==> src/rtl/bc_sched_if.sv <==
// Handshake bundle between the motion scheduler, its two command sources and the PWM stage.
// The slave modport is the scheduler's view; master is the surrounding system's view.
interface bc_sched_if #(
    parameter int DATA_W = 16
);
    logic [DATA_W-1:0] prog_data;
    logic              prog_valid;
    logic              prog_rdy;
    logic [DATA_W-1:0] avoid_data;
    logic              avoid_valid;
    logic              avoid_rdy;
    logic [DATA_W-1:0] out_data;
    logic              out_valid;
    logic              out_rdy;

    modport master (
        output prog_data, prog_valid, avoid_data, avoid_valid, out_rdy,
        input  prog_rdy, avoid_rdy, out_data, out_valid
    );

    modport slave (
        input  prog_data, prog_valid, avoid_data, avoid_valid, out_rdy,
        output prog_rdy, avoid_rdy, out_data, out_valid
    );
endinterface

==> src/rtl/bc_sched.sv <==
// Command scheduler: plays program commands with a fixed hold time and lets obstacle-avoidance
// commands pre-empt them. Optional accepted-avoid counter is enabled by BC_SCHED_OVR_CNT_EN.
module bc_sched #(
    parameter int DATA_W      = 16,
    parameter int HOLD_CYCLES = 1650,
    parameter int OVR_TIMEOUT = 3300
) (
    input  logic         clk,
    input  logic         rst,
    input  logic         en,
    bc_sched_if.slave    bus,
    output logic         pc_inc,
    output logic         ovr_active
`ifdef BC_SCHED_OVR_CNT_EN
    ,
    output logic [7:0]   ovr_count
`endif
);

    localparam int CNT_MAX = (HOLD_CYCLES > OVR_TIMEOUT) ? HOLD_CYCLES : OVR_TIMEOUT;
    localparam int CNT_W   = $clog2(CNT_MAX + 1);

    typedef enum logic [2:0] {
        PROG_ISSUE,
        PROG_SEND,
        PROG_HOLD,
        OVR_SEND,
        OVR_HOLD
    } state_t;

    state_t             r_state;
    logic [CNT_W-1:0]   r_cnt;
    logic [DATA_W-1:0]  r_out_data;
    logic               r_out_valid;
    logic               r_pc_inc;
    logic               r_ovr_active;

    logic               w_avoid_rdy;
    logic               w_prog_rdy;
    logic               w_avoid_acc;
    logic               w_prog_acc;
    logic               w_out_hs;
    logic               w_cnt_zero;

    // Avoid only needs the output register free; program additionally yields to a waiting avoid.
    assign w_avoid_rdy = en & ~r_out_valid;
    assign w_prog_rdy  = en & (r_state == PROG_ISSUE) & ~bus.avoid_valid;
    assign w_avoid_acc = w_avoid_rdy & bus.avoid_valid;
    assign w_prog_acc  = w_prog_rdy & bus.prog_valid;
    assign w_out_hs    = r_out_valid & bus.out_rdy;
    assign w_cnt_zero  = (r_cnt == '0);

    assign bus.avoid_rdy = w_avoid_rdy;
    assign bus.prog_rdy  = w_prog_rdy;
    assign bus.out_data  = r_out_data;
    assign bus.out_valid = r_out_valid;
    assign pc_inc        = r_pc_inc;
    assign ovr_active    = r_ovr_active;

    always_ff @(posedge clk or negedge rst) begin
        if (!rst) begin
            r_state      <= PROG_ISSUE;
            r_cnt        <= '0;
            r_out_data   <= '0;
            r_out_valid  <= 1'b0;
            r_pc_inc     <= 1'b0;
            r_ovr_active <= 1'b0;
        end else begin
            r_pc_inc <= 1'b0;

            // A pending output always completes, even with the scheduler disabled.
            if (w_out_hs) begin
                r_out_valid <= 1'b0;
            end

            if (w_avoid_acc) begin
                r_out_data   <= bus.avoid_data;
                r_out_valid  <= 1'b1;
                r_state      <= OVR_SEND;
                r_ovr_active <= 1'b1;
            end else if (w_prog_acc) begin
                r_out_data   <= bus.prog_data;
                r_out_valid  <= 1'b1;
                r_state      <= PROG_SEND;
            end else begin
                case (r_state)
                    // Send-to-hold moves with the handshake, not with en, so a
                    // handshake finished while disabled cannot strand the FSM.
                    PROG_SEND: begin
                        if (w_out_hs) begin
                            r_state <= PROG_HOLD;
                            r_cnt   <= CNT_W'(HOLD_CYCLES - 1);
                        end
                    end
                    OVR_SEND: begin
                        if (w_out_hs) begin
                            r_state <= OVR_HOLD;
                            r_cnt   <= CNT_W'(OVR_TIMEOUT - 1);
                        end
                    end
                    PROG_HOLD: begin
                        if (en) begin
                            if (w_cnt_zero) begin
                                r_pc_inc <= 1'b1;
                                r_state  <= PROG_ISSUE;
                            end else begin
                                r_cnt <= r_cnt - 1'b1;
                            end
                        end
                    end
                    OVR_HOLD: begin
                        if (en) begin
                            if (w_cnt_zero) begin
                                r_state      <= PROG_ISSUE;
                                r_ovr_active <= 1'b0;
                            end else begin
                                r_cnt <= r_cnt - 1'b1;
                            end
                        end
                    end
                    default: ;
                endcase
            end
        end
    end

`ifdef BC_SCHED_OVR_CNT_EN
    logic [7:0] r_ovr_count;

    always_ff @(posedge clk or negedge rst) begin
        if (!rst) begin
            r_ovr_count <= 8'd0;
        end else if (w_avoid_acc && (r_ovr_count != 8'hFF)) begin
            r_ovr_count <= r_ovr_count + 8'd1;
        end
    end

    assign ovr_count = r_ovr_count;
`endif

endmodule

==> src/flat_wrapper.sv <==
// flat-port wrapper written by rule: the top's interface ports become plain ports
module bc_sched_flat 
#(
    parameter int DATA_W      = 16,
    parameter int HOLD_CYCLES = 1650,
    parameter int OVR_TIMEOUT = 3300
)
  (clk, rst, en, pc_inc, ovr_active, bus_prog_data, bus_prog_valid, bus_avoid_data, bus_avoid_valid, bus_out_rdy, bus_prog_rdy, bus_avoid_rdy, bus_out_data, bus_out_valid);
  bc_sched_if #(.DATA_W(DATA_W)) bus_i ();
  input  logic clk;
  input  logic rst;
  input  logic en;
  output logic pc_inc;
  output logic ovr_active;
  input wire logic [$bits(bus_i.prog_data)-1:0] bus_prog_data;
  input wire logic [$bits(bus_i.prog_valid)-1:0] bus_prog_valid;
  input wire logic [$bits(bus_i.avoid_data)-1:0] bus_avoid_data;
  input wire logic [$bits(bus_i.avoid_valid)-1:0] bus_avoid_valid;
  input wire logic [$bits(bus_i.out_rdy)-1:0] bus_out_rdy;
  output wire logic [$bits(bus_i.prog_rdy)-1:0] bus_prog_rdy;
  output wire logic [$bits(bus_i.avoid_rdy)-1:0] bus_avoid_rdy;
  output wire logic [$bits(bus_i.out_data)-1:0] bus_out_data;
  output wire logic [$bits(bus_i.out_valid)-1:0] bus_out_valid;
  assign bus_i.prog_data = bus_prog_data;
  assign bus_i.prog_valid = bus_prog_valid;
  assign bus_i.avoid_data = bus_avoid_data;
  assign bus_i.avoid_valid = bus_avoid_valid;
  assign bus_i.out_rdy = bus_out_rdy;
  assign bus_prog_rdy = bus_i.prog_rdy;
  assign bus_avoid_rdy = bus_i.avoid_rdy;
  assign bus_out_data = bus_i.out_data;
  assign bus_out_valid = bus_i.out_valid;
  bc_sched #(.DATA_W(DATA_W), .HOLD_CYCLES(HOLD_CYCLES), .OVR_TIMEOUT(OVR_TIMEOUT)) u_core (.clk(clk), .rst(rst), .en(en), .bus(bus_i), .pc_inc(pc_inc), .ovr_active(ovr_active));
endmodule
==> config.mk <==
export PLATFORM = asap7
export DESIGN_NAME = bc_sched_flat
export DESIGN_NICKNAME = d
export VERILOG_FILES = /design/src/rtl/bc_sched_if.sv /design/src/rtl/bc_sched.sv /design/src/flat_wrapper.sv
export SDC_FILE = /design/constraint.sdc
export NUM_CORES = 1
export LEC_CHECK = 0
export BUFFER_PORTS_ARGS = -buffer_cell BUFx4_ASAP7_75t_R
export CORE_MARGIN = 2
export CORE_UTILIZATION = 49
export CORNER = TC
export CTS_BUF_LIST = BUFx8_ASAP7_75t_R BUFx16f_ASAP7_75t_R
export CTS_CLUSTER_SIZE = 12
export DETAILED_ROUTE_END_ITERATION = 10
export PLACE_DENSITY = 0.76
export REMOVE_ABC_BUFFERS = 1
export SYNTH_ARGS = -nofsm -noshare
export SYNTH_HDL_FRONTEND = slang
export SYNTH_SLANG_ARGS = --single-unit
==> constraint.sdc <==
# times in ps, capacitances in fF
create_clock -name clk -period 250 [get_ports clk]
set_input_delay 37.5 -clock clk [delete_from_list [all_inputs] [get_ports clk]]
set_output_delay 37.5 -clock clk [all_outputs]
set_load 10 [all_outputs]
==> results.cfg <==
[placement]
place_congestion = 0.530
placed_cells = 390
dp_hpwl_um = 544
port_buffers = 58
place_area_um2 = 41.2

[sta]
skew_ps = 2.17
whs_ps = -0.0694
slew_headroom_pct = 73.0
finalSetupViolations = 0
fin_crit_sh_pct = 99.7
post-route-min-period_ps = 249
rsz0062_at_grt = true
worst_pin_slew_ps = 86.3
clock.fmax_mhz = 4010
hold_viol_final = 1
final_max_slew_viol_count = 0

[yosys]
yosys.area.top_type = DFFASRHQNx1
synth_commonest_cells = AO21x1 (37), DFFASRHQNx1 (34), INVx1 (27)
synthDominantCellAreaShare_pct = 42.8
synthArstFlopShare_pct = 100
synth_cell_types = 28
synth-seq-area-share_pct = 42.8
syn-cell-area_um2 = 30.1
synthFlopType = DFFASRHQNx1
synth_warnings = 1
ys_ff_latch = 34
syn-instance-count = 222
post_synth.cell_area_avg_um2 = 0.136
synth_area_leaders = DFFASRHQNx1 (43%), AO21x1 (11%), AND2x2 (6.7%)
synth_most_common_cell = AO21x1

[pwr]
p_leak_nw = 36.3
ir_drop_mv = 4.68
powerDensity_mw_per_mm2 = 22500

[global_route]
m3_usage_pct = 12.2
grt_pass1_vias = 2310
top_usage_layer = M2
grt_max_degree = 35
track_usage_pct = 5.99
grt_remaining_overflow = 0
grt_util_m2_pct = 13.2
grt_pass1_wl_mm = 1.10
use_m4_pct = 1.99

[cts]
clk_latency_ps = 47
ctsHoldBuffers = 0
clkTransAtPathRegs_ps = 15
numClockSinks = 34
cts_tree = built
cts_max_level = 2
root_buffer = BUFx8
clockBufferDepth = 2
cts_buffers = 5

[die]
die-area_um2 = 140
core_area_um2 = 58.8
ios = 59
die_w_um = 11.8
initial_core_util_pct = 51.2
die_h_um = 11.8
row_count = 28

[drt]
drc = 0
drtPass1Iterations = 2
wl_um = 689
route.detailed.wl_per_inst_um = 1.71
ant_nets = 0
drt-initial-drc-count = 65
via_per_inst = 6.15
via_count = 2480

[final_layout]
fillers = 314
area_growth_syn_to_layout_pct = 43.0
sequential_cell_area_um2 = 12.9
final_area_um2 = 43.1
multi_input_area_um2 = 15.2
nets = 384
final_cells = 403
drive_gt1_share_pct = 40.6
diodes = 0
fin_util_pct = 73.3

[worst_setup_path]
cp.arrival_ps = 277
rrSetupSlack_ps = 0.7
cp_max_fo = 5
crit_type = reg -> reg
worstPathRequired_ps = 278
end_kind = flip-flop
cp-start-kind = flip-flop

[worst_hold_path]
hold_class = in -> async

[outcome]
outcome = finished with violations
violations = hold timing

[run]
max-cap-violations = 0
[report_power, final]
part,switching (mW),internal (mW),leakage [nW]
Clock,0.0563,0.0830,1.51
Sequential,0.0417,0.231,5.86
Combinational,0.318,0.241,28.9
[cells by family after synthesis]
family,Yosys count,synth area share (%)
AO/OA/AOI/OAI,66,23.1
XOR/XNOR,1,0.532
buffers and inverters,39,7.60
flip-flops,34,42.8
other,1,0.145
AND/OR/NAND/NOR,81,25.8
[stage by stage]
step | TNS, ps | power [mW] | setup WS, ps
2_1_floorplan | -1676 | 0.642 | -114
3_3_place_gp | -31.8 | 0.812 | -5.36
3_5_place_dp | -77.6 | 0.817 | -10.1
4_1_cts | 0 | 0.969 | 0.378
5_1_grt | -23.8 | 1.00 | -3.77
6_report | 0 | 0.970 | 0.731
[layout make-up]
| class | count | share of cell area [%] |
|---|---|---|
| Clock buffer | 6 | 2.44 |
| Sequential cell | 34 | 29.9 |
| Tap cell | 56 | 3.79 |
| Tie cell | 34 | 3.45 |
| Timing Repair Buffer | 95 | 22.1 |
| Clock inverter | 2 | 0.237 |
| Multi-Input combinational cell | 149 | 35.3 |
| Inverter | 27 | 2.78 |
[timing repair]
| action | CTS | global route |
|---|---|---|
| gates resized for setup | 2 | 5 |
| setup buffers | 4 | 0 |
| setup endpoints to repair | 10 | 13 |
| pin swaps | 2 | 13 |
| cloned | 1 | 0 |
[worst max-delay path: stages (launching register included)]
cell and delay (ps):
DFFASRHQNx1 66, BUFx3 28, XOR2x2 37, NAND2x2 13
OAI21x1 28, BUFx6f 25, NAND2x2 15, OAI22x1 16
[sequential cells by signal, indices dropped and copies added (netlist names)]
name                  cells
u_core.pc_inc             1
u_core.bus.out_valid      1
u_core.r_state            3
u_core.bus.out_data      16
u_core.r_cnt             12
u_core.ovr_active         1
[final timing paths]
kind / startpoint / to / depth (start not counted)
hold reg to reg: u_core.ovr_active$_DFFE_PN0P_ / u_core.ovr_active$_DFFE_PN0P_ / 1
max in group asynchronous: rst / u_core.r_state[2]$_DFFE_PN0P_ / 1
min in group clk: bus_out_rdy / u_core.bus.out_valid$_DFFE_PN0P_ / 3
setup reg to reg: u_core.r_state[2]$_DFFE_PN0P_ / u_core.r_cnt[4]$_DFFE_PN0P_ / 7
setup / recovery: u_core.r_state[2]$_DFFE_PN0P_ / u_core.r_cnt[4]$_DFFE_PN0P_ / 7
hold / removal: rst / u_core.bus.out_data[4]$_DFFE_PN0P_ / 1
[cells in the final DEF (no fill, tap or decap), types with 6 or more instances in the layout]
cell type     n
BUFx4        57
AO21x1       37
DFFASRHQNx1  34
TIEHIx1      34
BUFx3        31
INVx1        27
AND2x2       22
NOR2x1       21
AND3x1       13
OAI21x1       7
OAI22x1       7
AND4x1        6
AOI21x1       6
OA211x2       6
BUFx8         6
BUFx6f        6
[layer usage]
| layer | share of wire, % | routed length [µm] |
|---|---|---|
| M3 | 48 | 331 |
| M7 | 0 | 0 |
| M2 | 38 | 259 |
| M6 | 0 | 0 |
| M4 | 9.0 | 62 |
| M5 | 5.1 | 35 |
Note: power is estimated with default switching activity, not from simulation.
